<file path="config.mk">
export PLATFORM = asap7
export DESIGN_NAME = loa_byte_serial_adder
export DESIGN_NICKNAME = d
export VERILOG_FILES = /design/src/rtl/loa_byte_serial_adder.sv
export SDC_FILE = /design/constraint.sdc
export NUM_CORES = 1
export LEC_CHECK = 0
export ABC_CLOCK_PERIOD_IN_PS = 1495
export BUFFER_PORTS_ARGS = -buffer_cell BUFx2_ASAP7_75t_R
export CORE_MARGIN = 1
export CORE_UTILIZATION = 40
export CORNER = TC
export DETAILED_ROUTE_END_ITERATION = 7
export PLACE_DENSITY = 0.68
export SLEW_MARGIN = 0
export SYNTH_ARGS = -nofsm -noshare
export SYNTH_HDL_FRONTEND = slang
export SYNTH_SLANG_ARGS = --single-unit
</file>
<file path="constraint.sdc">
# times in ps, capacitances in fF
create_clock -name clk -period 1495 [get_ports clk]
set_clock_uncertainty 20 [all_clocks]
set_input_delay 149.5 -clock clk [delete_from_list [all_inputs] [get_ports clk]]
set_output_delay 149.5 -clock clk [all_outputs]
set_load 10 [all_outputs]
</file>
<file path="src/rtl/loa_byte_serial_adder.sv">
// Byte-serial 32-bit Lower-part-OR Adder: low APPROX_BYTES bytes are A|B, the
// exact upper bytes are summed one per cycle through a single shared 8-bit RCA.

module rca_8bits (
    input  logic [7:0] a_i,
    input  logic [7:0] b_i,
    input  logic       cin_i,
    output logic [7:0] sum_o,
    output logic       cout_o
);
    logic [8:0] c;

    assign c[0] = cin_i;

    genvar g;
    generate
        for (g = 0; g < 8; g++) begin : g_fa
            assign sum_o[g]  = a_i[g] ^ b_i[g] ^ c[g];
            assign c[g+1]    = (a_i[g] & b_i[g]) | (c[g] & (a_i[g] ^ b_i[g]));
        end
    endgenerate

    assign cout_o = c[8];
endmodule

module loa_byte_serial_adder #(
    parameter int APPROX_BYTES = 1
) (
    input  logic        clk,
    input  logic        rst,
    input  logic        in_valid,
    output logic        in_ready,
    input  logic [31:0] in_a,
    input  logic [31:0] in_b,
    input  logic        in_cin,
    output logic        out_valid,
    input  logic        out_ready,
    output logic [31:0] out_sum,
    output logic        out_cout
);
    // Top bit of the OR'd region seeds the exact-part carry; unused when APPROX_BYTES==0.
    localparam int         CIDX = (APPROX_BYTES > 0) ? 8 * APPROX_BYTES - 1 : 0;
    localparam logic [1:0] IDX0 = 2'(APPROX_BYTES);

    typedef enum logic [1:0] {
        S_IDLE = 2'd0,
        S_ADD  = 2'd1,
        S_DONE = 2'd2
    } state_t;

    state_t      state_q, state_d;
    logic [31:0] a_q, a_d;
    logic [31:0] b_q, b_d;
    logic [31:0] sum_q, sum_d;
    logic        cout_q, cout_d;
    logic        carry_q, carry_d;
    logic [1:0]  idx_q, idx_d;

    logic [7:0]  rca_a, rca_b, rca_sum;
    logic        rca_cout;

    assign rca_a = a_q[{idx_q, 3'b000} +: 8];
    assign rca_b = b_q[{idx_q, 3'b000} +: 8];

    rca_8bits u_rca (
        .a_i    (rca_a),
        .b_i    (rca_b),
        .cin_i  (carry_q),
        .sum_o  (rca_sum),
        .cout_o (rca_cout)
    );

    always_comb begin
        state_d = state_q;
        a_d     = a_q;
        b_d     = b_q;
        sum_d   = sum_q;
        cout_d  = cout_q;
        carry_d = carry_q;
        idx_d   = idx_q;

        case (state_q)
            S_IDLE: begin
                if (in_valid) begin
                    a_d = in_a;
                    b_d = in_b;
                    for (int i = 0; i < 4; i++) begin
                        if (i < APPROX_BYTES)
                            sum_d[8*i +: 8] = in_a[8*i +: 8] | in_b[8*i +: 8];
                        else
                            sum_d[8*i +: 8] = 8'h00;
                    end
                    carry_d = (APPROX_BYTES == 0) ? in_cin : (in_a[CIDX] & in_b[CIDX]);
                    idx_d   = IDX0;
                    state_d = S_ADD;
                end
            end
            S_ADD: begin
                sum_d[{idx_q, 3'b000} +: 8] = rca_sum;
                carry_d = rca_cout;
                idx_d   = idx_q + 2'd1;
                if (idx_q == 2'd3) begin
                    cout_d  = rca_cout;
                    state_d = S_DONE;
                end
            end
            S_DONE: begin
                if (out_ready)
                    state_d = S_IDLE;
            end
            default: state_d = S_IDLE;
        endcase
    end

    always_ff @(posedge clk) begin
        if (rst) begin
            state_q <= S_IDLE;
            a_q     <= '0;
            b_q     <= '0;
            sum_q   <= '0;
            cout_q  <= 1'b0;
            carry_q <= 1'b0;
            idx_q   <= '0;
        end else begin
            state_q <= state_d;
            a_q     <= a_d;
            b_q     <= b_d;
            sum_q   <= sum_d;
            cout_q  <= cout_d;
            carry_q <= carry_d;
            idx_q   <= idx_d;
        end
    end

    assign in_ready  = (state_q == S_IDLE);
    assign out_valid = (state_q == S_DONE);
    assign out_sum   = sum_q;
    assign out_cout  = cout_q;
endmodule

</file>
==> results of run 1 <==
[worst paths after layout]
path / end / slack (ps) / from
worst max register to register: out_sum[7]$_SDFFE_PP0P_ / 726 / idx_q[1]$_SDFFE_PP0P_
worst min register to register: out_sum[4]$_SDFFE_PP0P_ / 42 / out_sum[4]$_SDFFE_PP0P_
worst min-delay path: out_sum[4]$_SDFFE_PP0P_ / 42 / out_sum[4]$_SDFFE_PP0P_
worst max-delay path: out_sum[7]$_SDFFE_PP0P_ / 726 / idx_q[1]$_SDFFE_PP0P_
[per-layer routing]
metal	up-vias	GRT usage [%]	routed length (µm)
M1	2011	-	-
M2	2674	19.45	665
M3	275	13.26	645
M4	58	2.321	138
M5	0	2.699	56
M6	0	0	0
M7	-	0	0
[placed cells by master, fill, tap and decap left out, types with 3 or more instances in the layout]
cell type	netlist	final
BUFx2	31	105
DFFHQNx1	102	101
OA211x2	82	82
INVx1	77	76
NAND2x1	56	56
OR2x2	45	45
AO21x1	39	39
OR3x1	17	17
AOI21x1	17	17
OAI22x1	16	16
NOR2x1	15	15
AND2x2	12	12
BUFx4	0	9
AOI221x1	8	8
FAx1	8	8
AND3x1	4	4
BUFx3	6	4
OA21x2	3	3
[synth_stat cells, drive strengths merged]
library cell  count
INV              79
OA211            82
FA                8
OAI22            16
AOI211            2
AND3              4
AND4              2
AO21             39
OR4               3
NOR2             16
OAI21             1
AOI21            17
AO221             1
AO32              1
AND2             13
OA21              3
BUF              46
OR2              45
OR3              17
DFFHQN          102
AOI221            8
NAND2            57
[cell families (layout without fill, tap and decap cells)]
| family | Yosys count | after routing | synth area share, % |
|---|---|---|---|
| fa+ha+maj | 8 | 8 | 2.234 |
| simple gates | 157 | 157 | 19.21 |
| buf+inv | 125 | 201 | 10.55 |
| compound gates | 170 | 170 | 27.31 |
| flops | 102 | 102 | 40.69 |
[critical path, stage by stage (launching register included)]
cell and delay [ps]:
DFFHQNx2 118, BUFx3 76, NAND2x1 16, OA211x2 39, AO21x1 29, FAx1 26
INVx1 18, FAx1 23, INVx1 17, FAx1 22, INVx1 17, FAx1 23
INVx1 17, FAx1 23, INVx1 19, FAx1 24, INVx1 19, FAx1 95
OR4x1 50, OA211x2 37, AOI211x1 15
[sequential cells by signal, indices dropped and copies added, names as in the netlist]
signal	cells
out_cout	1
state_q	2
carry_q	1
idx_q	2
a_q	32
out_sum	32
b_q	32
[report_power, final]
| part | switching, mW | leakage (nW) | internal, mW |
|---|---|---|---|
| Combinational | 0.0248 | 43.8 | 0.0194 |
| Clock | 0.0261 | 3.33 | 0.0317 |
| Sequential | 0.00431 | 23.0 | 0.0874 |
| Total | 0.0553 | 70.1 | 0.138 |
[per-stage QoR]
stage               area [µm²]  power, mW  hold WS [ps]
floorplan                73.09     0.1317         36.38
global placement         79.58     0.1389         42.17
detailed placement       79.58     0.1393         42.20
CTS                      82.00     0.1944         42.38
global route             82.00     0.1991         45.07
finish                   82.00     0.1937         41.95
[layout make-up]
type	count	area (µm²)	share of cell area (%)
clock buffers	16	2.420	2.952
inverters	79	3.543	4.321
multi-input cells	335	35.63	43.46
flip-flops and latches	102	29.76	36.29
well taps	98	2.858	3.485
repair buffers	106	7.786	9.495
==> qor.csv, run 1 <==
stage;metric;value;unit
status;status;completed;
synth;avgSynthCellArea;0.1301;µm²
layout;drive_above_1_share;43.10;%
synth;seq_area_frac_synth;40.69;%
detailed_routing;vias;5018;
clock_tree;cts_made_buffers;9;
timing;layout_setup_ws;725.9;ps
clock_tree;clk_pin_slew;28;ps
layout;layout.nets;710;
detailed_routing;route.antenna.remaining_nets;0;
synth;ys_warn_count;1;
synth;synth_nets;639;
clock_tree;ctsHoldBuffers;0;
synth;netlist_area;73.09;µm²
detailed_routing;vias_per_cell;6.818;
layout;fillCellCount;921;
layout;antenna_cells;0;
global_route;grt_pass1_wl;2365;µm
timing;slew_headroom;27.95;%
layout;synthToLayoutAreaGrowth;12.19;%
timing;setup_violations;0;
timing;fmax;1.300;GHz
timing;maxSlewViolCount;0;
clock_tree;cts_tree;done;
clock_tree;postCtsResizedCells;0;
clock_tree;postCtsSetupBuffers;0;
global_route;grt_pass1_vias;4598;
placement;dpl.hpwl;1110;µm
synth;post-synth-top-area-cell;DFFHQNx1;
detailed_routing;drt_wl_total;1505;µm
clock_tree;cts_sinks;102;
timing;min_period_over_period;51.45;%
die;io_pins;104;
placement;dp_slack;734.4;ps
worst_setup_path;path_max_fanout;38;
detailed_routing;drtPass1Iterations;4;
power;peakVddDrop;0.6203;mV
worst_setup_path;r2r_cells;20;
global_route;grt_usage;7.667;%
layout;fin_util;46.09;%
die;core;177.9;µm²
detailed_routing;drt_iter0_drc;156;
timing;min_period;769.1;ps
detailed_routing;wl_per_cell;2.045;µm
worst_setup_path;critPathKind;flop to flop;
timing;rsz0062_at_grt;false;
die;die_w;15.52;µm
power;p_leak;70.10;nW
placement;io_buffers;102;
clock_tree;cts-htree-levels;3;
worst_hold_path;hp-class;flop to flop;
synth;synth.distinct_cells;32;
timing;fin_setup_tns;0;ps
clock_tree;clk_latency;67;ps
worst_setup_path;required;1528;ps
synth;postSynthCellCount;562;
worst_setup_path;cp.arrival;802;ps
synth;ys_ff_latch;102;
die;start_util;41.09;%
synth;synth_area_leaders;DFFHQNx1 41%, OA211x2 13%, NAND2x1 6.7%, OR2x2 5.4%, AO21x1 4.7%;
placement;place_congestion;0.5736;
global_route;grt_max_degree;78;
die;die_h;15.52;µm
synth;yosysTopAreaCellShare;40.69;%
flow_run;drv_cap;0;
timing;hold_violations;0;
worst_setup_path;worst_setup_path_start_kind;flop;
die;rows;49;
die;dieArea;240.8;µm²
clock_tree;cts.path.max_buffers;2;
global_route;grt_overflow;0;
detailed_routing;drc;0;
worst_setup_path;critPathCaptureType;flop;
layout;stdcell_count;736;
clock_tree;cts-root-buf;BUFx4;
worst_hold_path;min_path_cells;1;
placement;dp_cells;720;
power;p_per_area;2362;nW/µm²
timing;worst_slew_pin_slew;230.6;ps
(Power assumes the default switching activity.)
==> run 2: changes to the inputs <==
--- a/config.mk
+++ b/config.mk
@@ -5,7 +5,8 @@
 export SDC_FILE = /design/constraint.sdc
 export NUM_CORES = 1
 export LEC_CHECK = 0
-export ABC_CLOCK_PERIOD_IN_PS = 1495
+export ABC_AREA = 1
+export ABC_CLOCK_PERIOD_IN_PS = 730
 export BUFFER_PORTS_ARGS = -buffer_cell BUFx2_ASAP7_75t_R
 export CORE_MARGIN = 1
 export CORE_UTILIZATION = 40
==> constraint.sdc (replaced) <==
# times in ps, capacitances in fF
create_clock -name clk -period 730 [get_ports clk]
set_clock_uncertainty 20 [all_clocks]
set_input_delay 73 -clock clk [delete_from_list [all_inputs] [get_ports clk]]
set_output_delay 73 -clock clk [all_outputs]
set_load 10 [all_outputs]
==> qor.csv, run 2 <==
stage;metric;value;unit
layout;seq_area;29.74;µm²
detailed_routing;route.antenna.remaining_nets;0;
clock_tree;cts_made_buffers;9;
layout;final_common_cell;BUFx2;
timing;fin_setup_tns;0;ps
global_route;grt_max_degree;145;
synth;netlist_area;75.58;µm²
worst_setup_path;worst_setup_path_start_kind;flop;
worst_setup_path;path_max_fanout;11;
timing;layout_setup_ws;42.18;ps
clock_tree;clk_pin_slew;30;ps
worst_setup_path;reg2reg_setup_slack;42;ps
detailed_routing;wl_m3;734;µm
synth;seq_area_frac_synth;39.35;%
worst_hold_path;min_path_cells;2;
clock_tree;postCtsSetupBuffers;0;
layout;drive_above_1_share;37.54;%
clock_tree;clk_latency;68;ps
die;dieArea;247.9;µm²
clock_tree;cts_tree;done;
layout;finalInstanceArea;86.05;µm²
layout;synthToLayoutAreaGrowth;13.85;%
worst_hold_path;hp-class;input pin to flop;
detailed_routing;drt_iter0_drc;144;
timing;fmax;1.454;GHz
detailed_routing;vias;5047;
placement;postPlaceCellArea;83.38;µm²
clock_tree;cts.path.max_buffers;2;
global_route;grt_usage;7.866;%
die;io_pins;104;
clock_tree;cts-htree-levels;3;
layout;antenna_cells;0;
global_route;grt_overflow;0;
placement;io_buffers;102;
placement;place_congestion;0.5464;
synth;synth_area_leaders;DFFHQNx1 39%, AOI21x1 14%, OA21x2 8.9%, NAND2x1 4.9%, AO21x1 3.9%;
worst_setup_path;cpMostUsedCell;FAx1;
timing;setup_violations;0;
worst_hold_path;hp-start;in_b[29];
timing;hold_violations;0;
timing;rsz0062_at_grt;false;
layout;layout.nets;715;
power;power;0.4195;mW
synth;synth_nets;631;
timing;maxSlewViolCount;0;
die;rows;50;
detailed_routing;drc;0;
detailed_routing;m2Wirelength;626;µm
die;start_util;40.82;%
synth;ys.flop_type;DFFHQNx1;
detailed_routing;drt_wl_total;1551;µm
worst_setup_path;crit_path_max_incr_delay;84;ps
worst_setup_path;cp.arrival;726;ps
synth;ys_ff_latch;102;
synth;avgSynthCellArea;0.1364;µm²
power;p_per_area;4875;nW/µm²
die;die_w;15.75;µm
synth;postSynthCellCount;554;
flow_run;drv_cap;0;
timing;worst_slew_pin_slew;239.1;ps
placement;dpl.hpwl;1190;µm
timing;min_period_over_period;94.22;%
worst_setup_path;r2r-end;out_sum[7]$_SDFFE_PP0P_;
detailed_routing;wl_per_cell;2.090;µm
worst_setup_path;r2r_cells;23;
placement;dp_slack;18.09;ps
detailed_routing;vias_per_cell;6.802;
power;peakVddDrop;1.288;mV
worst_setup_path;slowest_stage;DFFHQNx1;
layout;layout_common_cells;108 x BUFx2, 102 x DFFHQNx1, 90 x AOI21x1, 66 x OA21x2, 53 x INVx1;
detailed_routing;drtPass1Iterations;3;
power;p_leak;70.94;nW
clock_tree;cts_sinks;102;
worst_setup_path;critPathCaptureType;flop;
synth;ys_warn_count;1;
worst_hold_path;whs_endpoint;b_q[29]$_SDFFE_PP0P_;
status;status;completed;
timing;min_period;687.8;ps
worst_setup_path;required;768;ps
global_route;grt_pass1_vias;4957;
layout;fillCellCount;936;
die;core;185.2;µm²
synth;synth_commonest_cells;102 x DFFHQNx1, 90 x AOI21x1, 66 x OA21x2;
die;die_h;15.75;µm
worst_setup_path;cp_cell_sequence;NOR2x1 > INVx2 > OA22x2 > AND2x2 > FAx1 > FAx1 > INVx1 > FAx1 > INVx1 > FAx1 > INVx1 > FAx1 > INVx1 > FAx1 > INVx1 > FAx1 > INVx1 > FAx1 > INVx1 > NAND2x1 > OAI21x1 > NOR2x2 > NOR2x2;
synth;yosysMostFrequentCell;DFFHQNx1;
detailed_routing;m4_length;123;µm
layout;multi_input_area;39.83;µm²
timing;slew_headroom;25.28;%
synth;yosysTopAreaCellShare;39.35;%
synth;post-synth-top-area-cell;DFFHQNx1;
synth;synth.distinct_cells;28;
worst_setup_path;reg2reg_from;idx_q[0]$_SDFFE_PP0P_;
clock_tree;cts-root-buf;BUFx4;
global_route;grt_pass1_wl;2463;µm
worst_setup_path;critPathKind;flop to flop;
synth;synthArstFlopShare;0;%
run 2: worst max path at each step:
stage	startpoint	endpoint	slack, ps	depth (start not counted)
6_report	idx_q[0]$_SDFFE_PP0P_	out_sum[7]$_SDFFE_PP0P_	42	23
5_1_grt	idx_q[0]$_SDFFE_PP0P_	out_sum[7]$_SDFFE_PP0P_	8	23
4_1_cts	idx_q[0]$_SDFFE_PP0P_	out_sum[7]$_SDFFE_PP0P_	22	23
3_5_place_dp	idx_q[0]$_SDFFE_PP0P_	out_sum[7]$_SDFFE_PP0P_	18	23
3_3_place_gp	idx_q[0]$_SDFFE_PP0P_	out_sum[7]$_SDFFE_PP0P_	28	23
2_1_floorplan	idx_q[0]$_SDFFE_PP0P_	out_sum[7]$_SDFFE_PP0P_	109	23
run 2: repair_timing:
item                                    4_1_cts  5_1_grt
endpoints found under the setup margin        0        1
hold buffers                                  0        5
resized for setup                             0        1
hold endpoints to repair                      0        5
run 2: routing by layer:
layer / vias to the layer above / share of wire [%] / GRT usage, %
M2: 2736 / 40 / 18.24
M3: 231 / 47 / 14.91
M7: - / 0 / 0
M1: 2011 / - / -
M5: 0 / 4.3 / 2.456
M4: 69 / 7.9 / 2.906
M6: 0 / 0 / 0
run 2: where the power goes:
group	switching, mW	internal, mW	total, mW	leakage [nW]
sequential	0.00985	0.180	0.190	22.9
combinational	0.0810	0.0493	0.130	45.6
clock	0.0534	0.0454	0.0988	2.39
run 2: kinds of logic (layout without fill, tap and decap cells):
| logic type | count (synthesis) | in the layout | synth area share [%] |
|---|---|---|---|
| AO/OA/AOI/OAI | 234 | 234 | 34.61 |
| XOR/XNOR | 1 | 1 | 0.2122 |
| adder cells (fa/ha/maj) | 8 | 8 | 2.160 |
| buffers and inverters | 101 | 189 | 7.948 |
| flip-flops | 102 | 102 | 39.35 |
| AND/OR/NAND/NOR | 108 | 108 | 15.72 |
run 2: stage by stage:
| stage | instances | hold slack [ps] | util (%) |
|---|---|---|---|
| 2_1_floorplan | 554 | 46.74 | - |
| 3_3_place_gp | 721 | 48.64 | 45.03 |
| 3_5_place_dp | 721 | 48.99 | 45.03 |
| 4_1_cts | 736 | 2.745 | 46.03 |
| 5_1_grt | 742 | 0.01713 | 46.47 |
| 6_report | 742 | 5.338 | 46.47 |
run 2: worst max-delay path: cells and delay by family, from the launching register on:
family	cells	cell delay [ps]
adders and majority gates	8	236
buffers and inverters	8	175
and+or+nand+nor	5	108
DFF	1	84
AOI/OAI and AO/OA	2	51
run 2: area by class of cell:
| cell class | count | area share (%) |
|---|---|---|
| clock buffers | 13 | 1.982 |
| flip-flops and latches | 102 | 34.56 |
| inverters | 57 | 3.016 |
| repair buffers | 117 | 10.59 |
| well taps | 100 | 3.389 |
| clock inverters | 2 | 0.1694 |
| multi-input cells | 351 | 46.29 |
==> run 3: changes to the inputs <==
--- a/config.mk
+++ b/config.mk
@@ -6,7 +6,7 @@
 export NUM_CORES = 1
 export LEC_CHECK = 0
 export ABC_AREA = 1
-export ABC_CLOCK_PERIOD_IN_PS = 730
+export ABC_CLOCK_PERIOD_IN_PS = 820
 export BUFFER_PORTS_ARGS = -buffer_cell BUFx2_ASAP7_75t_R
 export CORE_MARGIN = 1
 export CORE_UTILIZATION = 40
==> constraint.sdc (replaced) <==
# times in ps, capacitances in fF
create_clock -name clk -period 820 [get_ports clk]
set_clock_uncertainty 20 [all_clocks]
set_input_delay 82 -clock clk [delete_from_list [all_inputs] [get_ports clk]]
set_output_delay 82 -clock clk [all_outputs]
set_load 10 [all_outputs]
==> qor.csv, run 3 (same netlist as run 2, synthesis figures left out) <==
stage;metric;value;unit
die;core;185.2;µm²
global_route;grt_pass1_vias;4866;
placement;dpl.hpwl;1187;µm
detailed_routing;vias;5018;
layout;drive_above_1_share;36.69;%
power;peakVddDrop;1.152;mV
worst_setup_path;path_max_fanout;11;
timing;worst_slew_pin_slew;229.5;ps
layout;multi_input_area;39.83;µm²
clock_tree;cts-htree-levels;3;
worst_hold_path;min_path_cells;2;
flow_run;drv_cap;0;
layout;layout_common_cells;102 x DFFHQNx1, 101 x BUFx2, 90 x AOI21x1, 66 x OA21x2, 54 x INVx1;
layout;fin_util;46.09;%
detailed_routing;m2Wirelength;614;µm
worst_setup_path;cp.arrival;741;ps
detailed_routing;wl_per_cell;2.095;µm
worst_hold_path;whs_endpoint;a_q[9]$_SDFFE_PP0P_;
die;start_util;40.82;%
power;p_per_area;4447;nW/µm²
worst_setup_path;required;854;ps
worst_hold_path;hp-start;in_a[9];
clock_tree;ctsHoldBuffers;0;
power;comb_power_share;30.3;%
clock_tree;cts-root-buf;BUFx4;
placement;io_buffers;102;
power;p_int;0.2492;mW
layout;finalInstanceArea;85.34;µm²
worst_setup_path;critPathKind;flop to flop;
timing;slew_headroom;28.27;%
timing;min_period;706.2;ps
detailed_routing;drc;0;
power;p_clk_share;25.2;%
die;die_w;15.75;µm
die;die_h;15.75;µm
status;status;completed;
global_route;grt_usage;7.782;%
clock_tree;cts_made_buffers;9;
clock_tree;cts.path.max_buffers;2;
power;p_leak;69.82;nW
detailed_routing;route.antenna.remaining_nets;0;
detailed_routing;m4_length;135;µm
layout;layout.nets;708;
power;sw_frac_of_total;34.31;%
detailed_routing;drt_iter0_drc;159;
clock_tree;cts_tree;done;
detailed_routing;drt_wl_total;1540;µm
detailed_routing;vias_per_cell;6.827;
timing;maxSlewViolCount;0;
global_route;grt_max_degree;76;
clock_tree;clk_pin_slew;30;ps
layout;seq_area;29.74;µm²
clock_tree;postCtsSetupBuffers;0;
worst_setup_path;reg2reg_from;idx_q[1]$_SDFFE_PP0P_;
worst_hold_path;hp-class;input pin to flop;
placement;place_congestion;0.5261;
worst_setup_path;r2r_cells;23;
power;seq_power_share;44.5;%
timing;fmax;1.416;GHz
placement;postPlaceCellArea;83.24;µm²
timing;hold_violations;0;
power;switching_power;0.1302;mW
layout;antenna_cells;0;
detailed_routing;wl_m3;721;µm
die;dieArea;247.9;µm²
die;rows;50;
clock_tree;cts_sinks;102;
layout;fillCellCount;946;
layout;final_common_cell;DFFHQNx1;
clock_tree;clk_latency;67;ps
die;io_pins;104;
worst_setup_path;r2r-end;out_sum[7]$_SDFFE_PP0P_;
clock_tree;postCtsResizedCells;0;
timing;fin_setup_tns;0;ps
layout;synthToLayoutAreaGrowth;12.90;%
timing;setup_violations;0;
timing;min_period_over_period;86.12;%
timing;rsz0062_at_grt;false;
worst_setup_path;reg2reg_setup_slack;114;ps
worst_setup_path;critPathCaptureType;flop;
detailed_routing;drtPass1Iterations;6;
worst_setup_path;worst_setup_path_start_kind;flop;
global_route;grt_pass1_wl;2408;µm
global_route;grt_overflow;0;
[run 3: cell types whose count changed in the layout (fill, tap and decap cells not counted), sizes merged]
cell	previous run	this run
BUF	130	123
[run 3: routing by layer]
layer / track usage (%) / part of all wire, % / vias to the layer above
M1: - / - / 1997
M2: 17.90 / 40 / 2697
M3: 14.88 / 47 / 255
M4: 2.810 / 8.8 / 69
M5: 2.506 / 4.5 / 0
M6: 0 / 0 / 0
M7: 0 / 0 / -
[run 3: worst max path at each step]
stage                     cells after the start                   from  slack (ps)                      end
final                                        23  idx_q[1]$_SDFFE_PP0P_         114  out_sum[7]$_SDFFE_PP0P_
after global routing                         23  idx_q[1]$_SDFFE_PP0P_          75  out_sum[7]$_SDFFE_PP0P_
after CTS                                    23  idx_q[1]$_SDFFE_PP0P_         115  out_sum[7]$_SDFFE_PP0P_
after detailed placement                     23  idx_q[1]$_SDFFE_PP0P_         118  out_sum[7]$_SDFFE_PP0P_
after global placement                       23  idx_q[1]$_SDFFE_PP0P_         128  out_sum[7]$_SDFFE_PP0P_
after floorplan                              23  idx_q[0]$_SDFFE_PP0P_         199  out_sum[7]$_SDFFE_PP0P_
[run 3: per-stage QoR]
step           hold slack, ps  setup WS (ps)  total power, mW  cells
4_1_cts                 10.31          115.3           0.3823    735
3_3_place_gp            48.35          127.7           0.2898    720
2_1_floorplan           46.74          198.7           0.2705    554
5_1_grt                 5.746          74.90           0.3918    735
6_report                13.17          113.8           0.3795    735
3_5_place_dp            48.26          118.4           0.2904    720
[run 3: worst max-delay path, stage by stage, from the launching register on]
cell and delay, ps:
DFFHQNx1 78, NOR2x1 34, INVx1 49, OA22x2 39, AND2x2 23, FAx1 24
FAx1 27, INVx1 18, FAx1 23, INVx1 17, FAx1 22, INVx1 17
FAx1 25, INVx1 18, FAx1 23, INVx1 19, FAx1 24, INVx1 18
FAx1 75, INVx1 34, NAND2x1 15, OAI21x1 19, NOR2x2 17, NOR2x2 11
[run 3: power groups by stage]
stage / Clock (mW) / Sequential, mW / Combinational, mW
finish: 0.0957 / 0.169 / 0.115
global route: 0.102 / 0.170 / 0.121
CTS: 0.0976 / 0.169 / 0.116
detailed placement: 0 / 0.175 / 0.115
global placement: 0 / 0.175 / 0.115
floorplan: 0 / 0.173 / 0.0974
[run 3: cell type report]
type	count	area share [%]
Tap cell	100	3.417
Sequential cell	102	34.85
Multi-Input combinational cell	351	46.68
Clock inverter	2	0.2563
Clock buffer	13	2.204
Inverter	57	3.024
Timing Repair Buffer	110	9.568
